[src/rtl/icmem_pkg.sv]
// Shared defaults and encodings for the instruction prefetch buffer.
package icmem_pkg;
  localparam int PCW_DEF    = 16;
  localparam int ISAW_DEF   = 16;
  localparam int FETCHW_DEF = 2;
  localparam int DEPTH_DEF  = 8;

  // Pointer / occupancy widths for the default depth; count needs one extra
  // bit so a completely full buffer (DEPTH words) is representable.
  localparam int PTRW = $clog2(DEPTH_DEF);
  localparam int CNTW = PTRW + 1;

  // Words consumed by decode in one cycle.
  typedef enum logic [1:0] {
    POP0 = 2'd0,
    POP1 = 2'd1,
    POP2 = 2'd2
  } pop_e;
endpackage

[src/rtl/icmem_ring.sv]
// DEPTH x ISAW circular word store: FETCHW-wide write port, head and
// head+1 read taps, pointer advance and flush.
module icmem_ring
  import icmem_pkg::*;
#(
  parameter int ISAW   = ISAW_DEF,
  parameter int FETCHW = FETCHW_DEF,
  parameter int DEPTH  = DEPTH_DEF
) (
  input  logic                     Clk_i,
  input  logic                     Rst_i,
  input  logic                     flush_i,
  input  logic                     we_i,
  input  logic [FETCHW*ISAW-1:0]   wdata_i,
  input  logic [1:0]               pop_i,
  output logic [ISAW-1:0]          rd_curr_o,
  output logic [ISAW-1:0]          rd_next_o
);
  localparam int RPW = $clog2(DEPTH);

  logic [DEPTH-1:0][ISAW-1:0]  mem;
  logic [RPW-1:0]              rptr, wptr, rnext;
  logic [FETCHW-1:0][RPW-1:0]  widx;

  // Per-lane write slot; truncation to RPW bits gives the modulo-DEPTH wrap.
  for (genvar k = 0; k < FETCHW; k++) begin : g_lane
    assign widx[k] = wptr + RPW'(k);
  end

  assign rnext     = rptr + RPW'(1);
  assign rd_curr_o = mem[rptr];
  assign rd_next_o = mem[rnext];

  // Storage write and pointer update; flush only rewinds pointers since
  // the stale contents become unreachable once count is zero.
  always_ff @(posedge Clk_i) begin
    if (Rst_i) begin
      mem  <= '0;
      rptr <= '0;
      wptr <= '0;
    end else if (flush_i) begin
      rptr <= '0;
      wptr <= '0;
    end else begin
      if (we_i) begin
        for (int k = 0; k < FETCHW; k++)
          mem[widx[k]] <= wdata_i[k*ISAW +: ISAW];
        wptr <= wptr + RPW'(FETCHW);
      end
      rptr <= rptr + RPW'(pop_i);
    end
  end
endmodule

[src/rtl/icmem_fetch_buf.sv]
// Instruction prefetch buffer: fetches FETCHW words per cycle from an
// external combinational ROM and feeds 1 or 2 words per cycle to decode.
module icmem_fetch_buf
  import icmem_pkg::*;
#(
  parameter int             PCW      = PCW_DEF,
  parameter int             ISAW     = ISAW_DEF,
  parameter int             FETCHW   = FETCHW_DEF,
  parameter int             DEPTH    = DEPTH_DEF,
  parameter logic [PCW-1:0] RESET_PC = '0
) (
  input  logic                     Clk_i,
  input  logic                     Rst_i,
  input  logic                     Redir_i,
  input  logic [PCW-1:0]           RedirPc_i,
  output logic [PCW-1:0]           RomAddr_o,
  output logic                     RomRe_o,
  input  logic [FETCHW*ISAW-1:0]   RomData_i,
  input  logic                     Ready_i,
  input  logic                     ML_en_i,
  output logic [ISAW-1:0]          InsCurr_o,
  output logic [ISAW-1:0]          InsNext_o,
  output logic                     Valid_o,
  output logic                     ValidPair_o,
  output logic [PCW-1:0]           CurrPc_o,
  output logic [$clog2(DEPTH):0]   Count_o
);
  localparam int CW = $clog2(DEPTH) + 1;

  logic [PCW-1:0] fetch_pc;
  logic [CW-1:0]  cnt;
  logic           rom_re;
  pop_e           pop;

  // Fetch admission and decode consumption. Space is judged on the
  // pre-pop count; a long instruction is never partially consumed.
  always_comb begin
    rom_re = !Rst_i && !Redir_i && (cnt <= CW'(DEPTH - FETCHW));
    pop    = POP0;
    if (!Redir_i && Ready_i) begin
      if (ML_en_i) begin
        if (cnt >= CW'(2)) pop = POP2;
      end else if (cnt >= CW'(1)) begin
        pop = POP1;
      end
    end
  end

  // Fetch PC and occupancy; reset beats redirect, redirect beats push/pop.
  always_ff @(posedge Clk_i) begin
    if (Rst_i) begin
      fetch_pc <= RESET_PC;
      cnt      <= '0;
    end else if (Redir_i) begin
      fetch_pc <= RedirPc_i;
      cnt      <= '0;
    end else begin
      if (rom_re) fetch_pc <= fetch_pc + PCW'(FETCHW);
      cnt <= cnt + (rom_re ? CW'(FETCHW) : '0) - CW'(pop);
    end
  end

  icmem_ring #(
    .ISAW   (ISAW),
    .FETCHW (FETCHW),
    .DEPTH  (DEPTH)
  ) u_ring (
    .Clk_i     (Clk_i),
    .Rst_i     (Rst_i),
    .flush_i   (Redir_i),
    .we_i      (rom_re),
    .wdata_i   (RomData_i),
    .pop_i     (pop),
    .rd_curr_o (InsCurr_o),
    .rd_next_o (InsNext_o)
  );

  assign RomAddr_o   = fetch_pc;
  assign RomRe_o     = rom_re;
  assign Valid_o     = (cnt != '0);
  assign ValidPair_o = (cnt >= CW'(2));
  // Head PC is the fetch PC rewound by the words still buffered.
  assign CurrPc_o    = fetch_pc - PCW'(cnt);
  assign Count_o     = cnt;
endmodule

[config.mk]
export PLATFORM = asap7
export DESIGN_NAME = icmem_fetch_buf
export DESIGN_NICKNAME = d
export VERILOG_FILES = /design/src/rtl/icmem_pkg.sv /design/src/rtl/icmem_ring.sv /design/src/rtl/icmem_fetch_buf.sv
export SDC_FILE = /design/constraint.sdc
export NUM_CORES = 1
export LEC_CHECK = 0
export CORE_UTILIZATION = 60
export CORNER = WC
export DETAILED_ROUTE_END_ITERATION = 10
export DONT_BUFFER_PORTS = 1
export PLACE_DENSITY = 0.77
export SYNTH_ARGS = -nofsm -noshare
export SYNTH_HDL_FRONTEND = slang
export SYNTH_SLANG_ARGS = --single-unit
export TNS_END_PERCENT = 10
[constraint.sdc]
# times in ps, capacitances in fF
create_clock -name Clk_i -period 1605 [get_ports Clk_i]
set_clock_uncertainty 20 [all_clocks]
set_input_delay 321 -clock Clk_i [delete_from_list [all_inputs] [get_ports Clk_i]]
set_output_delay 321 -clock Clk_i [all_outputs]
set_load 2 [all_outputs]
==> results.toml, run 1 <==
[status]
status = "finished clean"

[setup_path]
worstReg2RegStart = "u_ring.wptr[2]$_SDFFE_PP0P_"
crit_path_start_kind = "flip-flop"
cp.depth = 6
reg2regPathDepth = 6
r2r_setup_slack_ps = 841
cp.required_ps = 1264
critPathCaptureType = "output pin"
path_max_fanout = 48
slowest_stage = "DFFHQNx3"
crit_family = "buffers and inverters"
crit_top_cell = "AO21x1"
startpoint = "u_ring.rptr[1]$_SDFF_PP0_"
worst_r2r_endpoint = "u_ring.mem[119]$_SDFFE_PP0P_"
cp-endpoint = "InsCurr_o[3]"
max_stage_delay_ps = 192
path_cells = "INVx2 > BUFx2 > AO21x1 > OA222x2 > NOR2x1 > AO21x1"
path_class = "reg2out"
path_buf_inv = 2
worstPathArrival_ps = 752

[clock_network]
cts_sinks = 153
clkTransAtPathRegs_ps = 24
cts_buffers = 17
cts_setup_buffers = 0
cts_tree = "built"
htree_levels = 4
clockBufferDepth = 2
cts_root_buf = "BUFx4"
holdBufCountCts = 0
cts.repair.resized = 0
clk_latency_ps = 125

[sta]
worst_pin_slew_ps = 255
setup_violations = 0
relSlewSlack = 0.204
finalHoldViolations = 0
rsz0062_at_grt = "false"
slew_viol_final = 0
period_needed_ps = 1093
max_freq_mhz = 915
post-route-period-util = 0.681
fin_tns_setup_ps = 0

[logic_synthesis]
synth_cell_types = 43
synth_seq_area_share = 0.334
synthArstFlopShare = 0
synthCells = 1138
syn_avg_cell_area_um2 = 0.117
synth_top_cell_area_share = 0.334
synth.area.top_cells = "DFFHQNx1 (33%), AO21x1 (10%), OR3x1 (6.8%), BUFx2 (6.4%), OA211x2 (5.5%)"
yosysWarningCount = 1
synthFlopType = "DFFHQNx1"
syn-cell-area_um2 = 134
syn_nets = 1196
ys_ff_latch = 153
synth_top_area_cell = "DFFHQNx1"

[route]
first_pass_iters = 4
ant_nets = 0
vias = 9511
drc_errors = 0
wl_mm = 2.91
drt_iter0_markers = 299
viasPerCell = 8.21
drt-wirelength-per-cell_um = 2.52

[die]
rows = 54
die_x_um = 16.9
die_h_um = 16.9
ios = 124
initial_core_util = 0.617
design.core.area_um2 = 217
fp.dieArea_um2 = 286

[power]
peakVddDrop_mv = 0.670
power_mw = 0.223
p_comb_frac = 0.121
powerDensity_mw_per_mm2 = 1650
p_sw_frac = 0.246
internal_power_mw = 0.166
p_seq_frac = 0.432
p_sw_mw = 0.0548
power.clock.fraction = 0.447
cellLeakagePower_nw = 1790

[finish]
n_antenna_cell = 0
syn2layout_area_growth_pct = 1.00
nets = 1095
drive_gt1_frac = 0.256

[global_route]
grt.total_usage = 0.122
grt_start_max_net_pins = 106
gr-total-overflow = 0
grt_first_pass_wirelength_mm = 4.50
grt_pass1_vias = 8540

[worst_hold_path]
holdCritPathClass = "reg2reg"

[placement]
portBuffers = 0
globalplace.congestion = 0.575
dp_hpwl_mm = 1.96

[run]
cap_violations = 0
layout by cell type (no fill, tap or decap), types with 4 or more instances in the layout:
cell / netlist / final
BUFx2: 118 / 10
AO21x1: 154 / 154
OA222x2: 17 / 17
AOI21x1: 13 / 13
OAI22x1: 4 / 4
NOR2x1: 18 / 18
DFFHQNx1: 153 / 150
OA211x2: 63 / 63
AND4x1: 8 / 8
OR3x1: 104 / 104
OAI21x1: 13 / 13
INVx2: 1 / 4
AOI22x1: 4 / 4
INVx1: 158 / 155
OR4x1: 42 / 42
AND3x1: 26 / 26
AOI211x1: 5 / 5
AO221x1: 10 / 10
BUFx24: 0 / 4
XNOR2x2: 20 / 20
NOR3x1: 14 / 14
AND2x2: 64 / 64
AO32x1: 6 / 6
NAND2x1: 42 / 42
INVx6: 0 / 4
AND5x1: 5 / 5
FAx1: 5 / 5
BUFx10: 0 / 18
OA21x2: 31 / 31
OR2x2: 7 / 7
synthesized netlist by cell type (6+ instances only):
| cell type | instances |
|---|---|
| AND2x2 | 64 |
| AND3x1 | 26 |
| AND4x1 | 8 |
| AO21x1 | 154 |
| AO221x1 | 10 |
| AO32x1 | 6 |
| AOI21x1 | 13 |
| BUFx2 | 118 |
| BUFx3 | 12 |
| DFFHQNx1 | 153 |
| INVx1 | 158 |
| NAND2x1 | 42 |
| NOR2x1 | 18 |
| NOR3x1 | 14 |
| OA211x2 | 63 |
| OA21x2 | 31 |
| OA222x2 | 17 |
| OAI21x1 | 13 |
| OR2x2 | 7 |
| OR3x1 | 104 |
| OR4x1 | 42 |
| XNOR2x2 | 20 |
cell families (layout without fill, tap and decap cells):
| logic type | count (synthesis) | count (layout) | share of synthesized area |
|---|---|---|---|
| xor+xnor | 23 | 23 | 0.0278 |
| simple gates | 335 | 335 | 0.237 |
| compound gates | 326 | 326 | 0.262 |
| buf+inv | 293 | 205 | 0.128 |
| flops | 153 | 153 | 0.334 |
| fa+ha+maj | 8 | 8 | 0.0106 |
cell type report:
cell class / instances / area, um2
fillers: 1165 / 81.6
multi-input cells: 692 / 71.9
flip-flops and latches: 153 / 44.7
inverters: 160 / 7.09
clock buffers: 23 / 5.53
well taps: 108 / 3.15
clock inverters: 9 / 1.60
repair buffers: 13 / 1.02
tightest hold or removal path: stages (launching register included):
cell and delay (ps):
DFFHQNx1 79, NOR3x1 20, AO21x1 29
worst min path at each step:
| stage | end | depth (start not counted) | startpoint | slack [ps] |
|---|---|---|---|---|
| finish | u_ring.mem[52]$_SDFFE_PP0P_ | 2 | u_ring.mem[52]$_SDFFE_PP0P_ | 87 |
| global route | u_ring.mem[52]$_SDFFE_PP0P_ | 2 | u_ring.mem[52]$_SDFFE_PP0P_ | 92 |
| CTS | u_ring.mem[52]$_SDFFE_PP0P_ | 2 | u_ring.mem[52]$_SDFFE_PP0P_ | 88 |
| detailed placement | u_ring.mem[52]$_SDFFE_PP0P_ | 2 | u_ring.mem[52]$_SDFFE_PP0P_ | 87 |
| global placement | u_ring.mem[52]$_SDFFE_PP0P_ | 2 | u_ring.mem[52]$_SDFFE_PP0P_ | 86 |
| floorplan | u_ring.mem[52]$_SDFFE_PP0P_ | 2 | u_ring.mem[52]$_SDFFE_PP0P_ | 83 |
state kept, by name (all words and copies together), names as in the netlist:
| name | cells |
|---|---|
| u_ring.wptr | 2 |
| u_ring.rptr | 3 |
| Count_o | 4 |
| RomAddr_o | 16 |
| u_ring.mem | 128 |
power groups by stage:
stage	clock network, mW	logic, mW	registers, mW
3_5_place_dp	0	0.0269	0.0993
2_1_floorplan	0	0.0282	0.0980
5_1_grt	0.103	0.0280	0.0965
3_3_place_gp	0	0.0267	0.0993
6_report	0.0997	0.0269	0.0963
4_1_cts	0.100	0.0270	0.0963
routing by layer:
layer | wire, um | track usage
M3 | 1460 | 0.251
M5 | 92 | 0.0292
M6 | 0 | 0
M7 | 0 | 0
M4 | 338 | 0.0469
M2 | 1020 | 0.269
metrics by stage:
stage,cells,area (um2),setup slack [ps],hold WS [ps],util
6_report,1158,135,512,87.2,0.623
5_1_grt,1158,135,476,91.9,0.623
4_1_cts,1158,135,516,87.6,0.623
3_5_place_dp,1126,128,653,86.7,0.590
3_3_place_gp,1126,128,653,86.3,0.590
2_1_floorplan,1138,134,771,82.7,-
No activity file was read; power rests on OpenSTA's default activity.
==> run 2: changes to the inputs <==
--- a/config.mk
+++ b/config.mk
@@ -5,11 +5,12 @@
 export SDC_FILE = /design/constraint.sdc
 export NUM_CORES = 1
 export LEC_CHECK = 0
-export CORE_UTILIZATION = 60
+export ABC_AREA = 1
+export CORE_UTILIZATION = 58
 export CORNER = WC
 export DETAILED_ROUTE_END_ITERATION = 10
 export DONT_BUFFER_PORTS = 1
-export PLACE_DENSITY = 0.77
+export PLACE_DENSITY = 0.78
 export SYNTH_ARGS = -nofsm -noshare
 export SYNTH_HDL_FRONTEND = slang
 export SYNTH_SLANG_ARGS = --single-unit
==> constraint.sdc (replaced) <==
# times in ps, capacitances in fF
create_clock -name Clk_i -period 970 [get_ports Clk_i]
set_clock_uncertainty 20 [all_clocks]
set_input_delay 194 -clock Clk_i [delete_from_list [all_inputs] [get_ports Clk_i]]
set_output_delay 194 -clock Clk_i [all_outputs]
set_load 2 [all_outputs]
==> results.toml, run 2 <==
[sta]
setup_violations = 0
post-route-period-util = 0.955
fin_tns_setup_ps = 0
rsz0062_at_grt = "false"
period_needed_ps = 926
worst_pin_slew_ps = 256
max_freq_mhz = 1080
relSlewSlack = 0.200
slew_viol_final = 0
finalHoldViolations = 0

[finish]
drive_gt1_frac = 0.325
finalInstanceArea_um2 = 133
nets = 1075
mostFrequentLayoutCells = "OA21x2 (202), INVx1 (192), DFFHQNx1 (153)"
largest_reg_flops = 128
nFillCells = 1151
mostFrequentLayoutCell = "OA21x2"
n_antenna_cell = 0
regMostFlops = "u_ring.mem"
final-seq-area_um2 = 44.6
syn2layout_area_growth_pct = -0.273
multi_input_area_um2 = 69.9

[power]
p_seq_frac = 0.452
p_sw_frac = 0.254
internal_power_mw = 0.257
power.clock.fraction = 0.422
peakVddDrop_mv = 1.09
p_comb_frac = 0.126
power_mw = 0.347
p_sw_mw = 0.0878
powerDensity_mw_per_mm2 = 2600
cellLeakagePower_nw = 1720

[route]
drc_errors = 0
wl_m3_mm = 1.35
drt-wirelength-per-cell_um = 2.51
viasPerCell = 8.36
first_pass_iters = 6
drt_iter0_markers = 290
vias = 9525
wl_m2_mm = 1.05
ant_nets = 0
wl_mm = 2.86
wl_m4_um = 378

[global_route]
gr-total-overflow = 0
grt_start_max_net_pins = 71
grt.total_usage = 0.115
grt_first_pass_wirelength_mm = 4.42
grt_pass1_vias = 8428

[logic_synthesis]
synthCells = 1107
synth_top_cell_area_share = 0.334
synth_xor_area_frac = 0.0168
synthArstFlopShare = 0
syn-cell-area_um2 = 134
ys_ff_latch = 153
ys_top_cells_by_count = "OA21x2 (202), INVx1 (194), DFFHQNx1 (153)"
synthAdderAreaFrac = 0.00764
synth_seq_area_share = 0.334
synth-compound-area-share = 0.386
syn_nets = 1165
synth.area.top_cells = "DFFHQNx1 (33%), OA21x2 (15%), AO22x1 (7.0%), INVx1 (6.4%), BUFx2 (5.2%)"
syn_avg_cell_area_um2 = 0.121
yosysWarningCount = 1
synthFlopType = "DFFHQNx1"
synth_comb_area_leader = "compound AO/OA/AOI/OAI gates"
yosys.area_share.simple = 0.113
synth_cell_types = 36
synth_most_common_cell = "OA21x2"
synth_top_area_cell = "DFFHQNx1"

[clock_network]
cts.repair.resized = 0
cts_tree = "built"
clk_latency_ps = 128
cts_sinks = 153
cts_root_buf = "BUFx4"
clkTransAtPathRegs_ps = 29
cts_buffers = 17
htree_levels = 4
cts_setup_buffers = 0
clockBufferDepth = 2
holdBufCountCts = 0

[placement]
placed_area_um2 = 127
dp_hpwl_mm = 1.84
globalplace.congestion = 0.565
portBuffers = 0

[worst_hold_path]
holdCritPathClass = "in2reg"

[die]
rows = 55
fp.dieArea_um2 = 295
die_x_um = 17.2
ios = 124
die_h_um = 17.2
initial_core_util = 0.595
design.core.area_um2 = 225

[setup_path]
worstPathArrival_ps = 712
crit_path_start_kind = "flip-flop"
critPathCaptureType = "output pin"
path_class = "reg2out"
path_max_fanout = 16
cp.required_ps = 756

[status]
status = "finished clean"

[run]
cap_violations = 0
run 2: changes by cell type after synthesis, sizes merged, moves of 19 or more:
cell	before	now
INV	160	196
AND2	64	15
OR3	105	17
OA21	31	202
XNOR2	22	0
OA211	63	44
AO22	2	71
NOR2	19	40
AO21	155	52
OR4	43	3
run 2: per-stage QoR:
step	hold WS (ps)	setup slack, ps	cells	utilization
2_1_floorplan	57.5	290	1107	-
3_3_place_gp	63.8	187	1108	0.567
3_5_place_dp	63.2	176	1108	0.567
4_1_cts	32.1	41.4	1140	0.593
5_1_grt	25.5	12.6	1140	0.593
6_report	32.0	44.0	1140	0.593
run 2: logic make-up after synthesis:
kind of cell | count (synthesis)
DFF | 153
adders and majority gates | 5
xor gates and xnor gates | 14
buffers and inverters | 316
AOI/OAI and AO/OA | 458
and+or+nand+nor | 161
run 2: worst max-delay path, cell delays in order, from the launching register on:
cell and delay, ps:
DFFHQNx1 142, NOR2x1 55, AND2x2 47, NOR2x1 89, INVx1 142, OA21x2 61, AO21x1 43
run 2: power by group through the flow:
| stage | clock network (mW) | logic [mW] | registers (mW) |
|---|---|---|---|
| global placement | 0 | 0.0433 | 0.162 |
| floorplan | 0 | 0.0430 | 0.160 |
| detailed placement | 0 | 0.0436 | 0.162 |
| finish | 0.146 | 0.0437 | 0.157 |
| global route | 0.151 | 0.0456 | 0.157 |
| CTS | 0.146 | 0.0438 | 0.157 |
run 2: layout make-up:
type,instances,share of cell area
multi-input cells,638,0.525
flip-flops and latches,153,0.335
inverters,196,0.0653
clock buffers,22,0.0358
well taps,110,0.0241
clock inverters,10,0.00832
repair buffers,11,0.00657
run 2: final timing paths:
path                                  to  cells past startpoint  slack, ps                        from
max                         InsNext_o[3]                      6         44   u_ring.rptr[1]$_SDFF_PP0_
min            RomAddr_o[5]$_SDFFE_PP0P_                      1         32                       Rst_i
min reg2reg   u_ring.mem[5]$_SDFFE_PP0P_                      1         64  u_ring.mem[5]$_SDFFE_PP0P_
max reg2reg  u_ring.mem[90]$_SDFFE_PP0P_                      7        346       Count_o[0]$_SDFF_PP0_
run 2: layer usage:
metal	vias to the layer above	track usage	share of wire
M7	-	0	0
M6	0	0	0
M5	0	0.0275	0.030
M4	100	0.0432	0.13
M3	718	0.226	0.47
M2	5165	0.264	0.37
M1	3542	-	-
==> run 3: changes to the inputs <==
--- a/config.mk
+++ b/config.mk
@@ -13,5 +13,7 @@
 export PLACE_DENSITY = 0.78
 export SYNTH_ARGS = -nofsm -noshare
 export SYNTH_HDL_FRONTEND = slang
+export SYNTH_HIERARCHICAL = 1
+export SYNTH_MINIMUM_KEEP_SIZE = 0
 export SYNTH_SLANG_ARGS = --single-unit
 export TNS_END_PERCENT = 10
==> results.toml, run 3 <==
[finish]
mostFrequentLayoutCells = "NAND2x1 (175), OA21x2 (153), DFFHQNx1 (150)"
stdcell_count = 1473
mostFrequentLayoutCell = "NAND2x1"
finalInstanceArea_um2 = 166
nets = 1394
drive_gt1_frac = 0.224
n_antenna_cell = 0
regMostFlops = "u_ring/mem"
largest_reg_flops = 128
syn2layout_area_growth_pct = 0.821

[clock_network]
holdBufCountCts = 0
cts_sinks = 153
cts.repair.resized = 0
cts_tree = "built"
clockBufferDepth = 2
cts_setup_buffers = 0
cts_buffers = 17
htree_levels = 4
clkTransAtPathRegs_ps = 25
clk_latency_ps = 125
cts_root_buf = "BUFx4"

[route]
vias = 11841
wl_m3_mm = 1.85
drc_errors = 0
wl_m2_mm = 1.31
first_pass_iters = 4
wl_m4_um = 371
wl_mm = 3.68
drt-wirelength-per-cell_um = 2.50
ant_nets = 0
drt_iter0_markers = 191
viasPerCell = 8.04

[logic_synthesis]
synth_top_area_cell = "DFFHQNx1"
ys_top_cells_by_count = "NAND2x1 (175), DFFHQNx1 (153), OA21x2 (153)"
synth.area.top_cells = "DFFHQNx1 (27%), OA21x2 (9.5%), NAND2x1 (9.3%), OAI21x1 (8.1%), AOI21x1 (7.1%)"
synth_seq_area_share = 0.270
syn_avg_cell_area_um2 = 0.116
synth_most_common_cell = "NAND2x1"
syn_nets = 1477
synthCells = 1419
synth_cell_types = 39
yosysWarningCount = 33
syn-cell-area_um2 = 165
ys_ff_latch = 153
synthFlopType = "DFFHQNx1"
synthArstFlopShare = 0
synth_top_cell_area_share = 0.270

[placement]
dp_slack_ps = 265
dpl.cell_count = 1441
dp_hpwl_mm = 2.44
portBuffers = 0
globalplace.congestion = 0.552
placed_area_um2 = 160

[sta]
fin_tns_setup_ps = 0
setup_violations = 0
max_freq_mhz = 1200
period_needed_ps = 836
fin_hold_ws_ps = 47.0
rsz0062_at_grt = "false"
slew_viol_final = 0
finalHoldViolations = 0
post-route-period-util = 0.862
worst_pin_slew_ps = 271
layout_setup_ws_ps = 134
relSlewSlack = 0.152

[global_route]
gr-total-overflow = 0
grt_start_max_net_pins = 76
grt.total_usage = 0.124
grt_first_pass_wirelength_mm = 5.69
grt_pass1_vias = 10709

[status]
status = "finished clean"

[die]
die_x_um = 18.9
die_h_um = 18.9
rows = 62
initial_core_util = 0.587
fp.dieArea_um2 = 356
design.core.area_um2 = 281
ios = 124

[setup_path]
worstPathArrival_ps = 622
path_class = "reg2out"
cp.required_ps = 756
path_max_fanout = 50
critPathCaptureType = "output pin"
crit_path_start_kind = "flip-flop"

[power]
powerDensity_mw_per_mm2 = 2180
cellLeakagePower_nw = 2290
peakVddDrop_mv = 1.03

[worst_hold_path]
holdCritPathClass = "in2reg"

[run]
cap_violations = 0
==> run 3: report_power, final <==
group | internal (mW) | switching [mW]
Combinational | 0.0171 | 0.0297
Sequential | 0.151 | 0.00369
Clock | 0.0942 | 0.0647
Total | 0.262 | 0.0981
==> run 3: critical path, stage by stage, from the launching register on <==
cell	delay (ps)
DFFHQNx3	164
INVx5	94
BUFx6f	88
NAND2x1	30
NAND2x1	26
NOR2x1	22
OAI21x1	33
NAND2x2	24
==> run 3: cells by family (layout without fill, tap and decap cells) <==
kind of cell               count (synthesis)  count (layout)  share of synthesized area
and+or+nand+nor                          507             507                      0.284
AOI/OAI and AO/OA                        483             483                      0.320
buffers and inverters                    254             184                      0.103
DFF                                      153             153                      0.270
xor gates and xnor gates                  16              16                     0.0157
adders and majority gates                  6               6                    0.00698
==> run 3: final cells by class <==
cell class	count	area, um2
Fill cell	1506	115
Multi-Input combinational cell	1012	103
Sequential cell	153	44.7
Inverter	133	6.20
Clock buffer	23	5.16
Tap cell	124	3.62
Timing Repair Buffer	19	1.82
Clock inverter	9	1.47
==> run 3: worst paths after layout <==
| kind | start | endpoint | slack, ps | depth (start not counted) |
|---|---|---|---|---|
| hold reg to reg | u_ring/mem[67]$_SDFFE_PP0P_ | u_ring/mem[67]$_SDFFE_PP0P_ | 85 | 2 |
| setup / recovery | u_ring/rptr[1]$_SDFF_PP0_ | InsNext_o[13] | 134 | 7 |
| hold / removal | Rst_i | RomAddr_o[1]$_SDFFE_PP0P_ | 47 | 1 |
| setup reg to reg | Count_o[0]$_SDFF_PP0_ | u_ring/mem[85]$_SDFFE_PP0P_ | 332 | 6 |
==> run 3: per-stage QoR <==
step	power, mW	utilization
6_report	0.363	0.592
5_1_grt	0.371	0.592
3_5_place_dp	0.209	0.569
3_3_place_gp	0.208	0.569
4_1_cts	0.364	0.592
2_1_floorplan	0.209	-
==> run 3: layer usage <==
| layer | vias up | part of all wire | global-route usage |
|---|---|---|---|
| M2 | 6457 | 0.36 | 0.279 |
| M4 | 116 | 0.10 | 0.0311 |
| M1 | 4519 | - | - |
| M5 | 0 | 0.041 | 0.0362 |
| M7 | - | 0 | 0 |
| M3 | 749 | 0.50 | 0.256 |
| M6 | 0 | 0 | 0 |
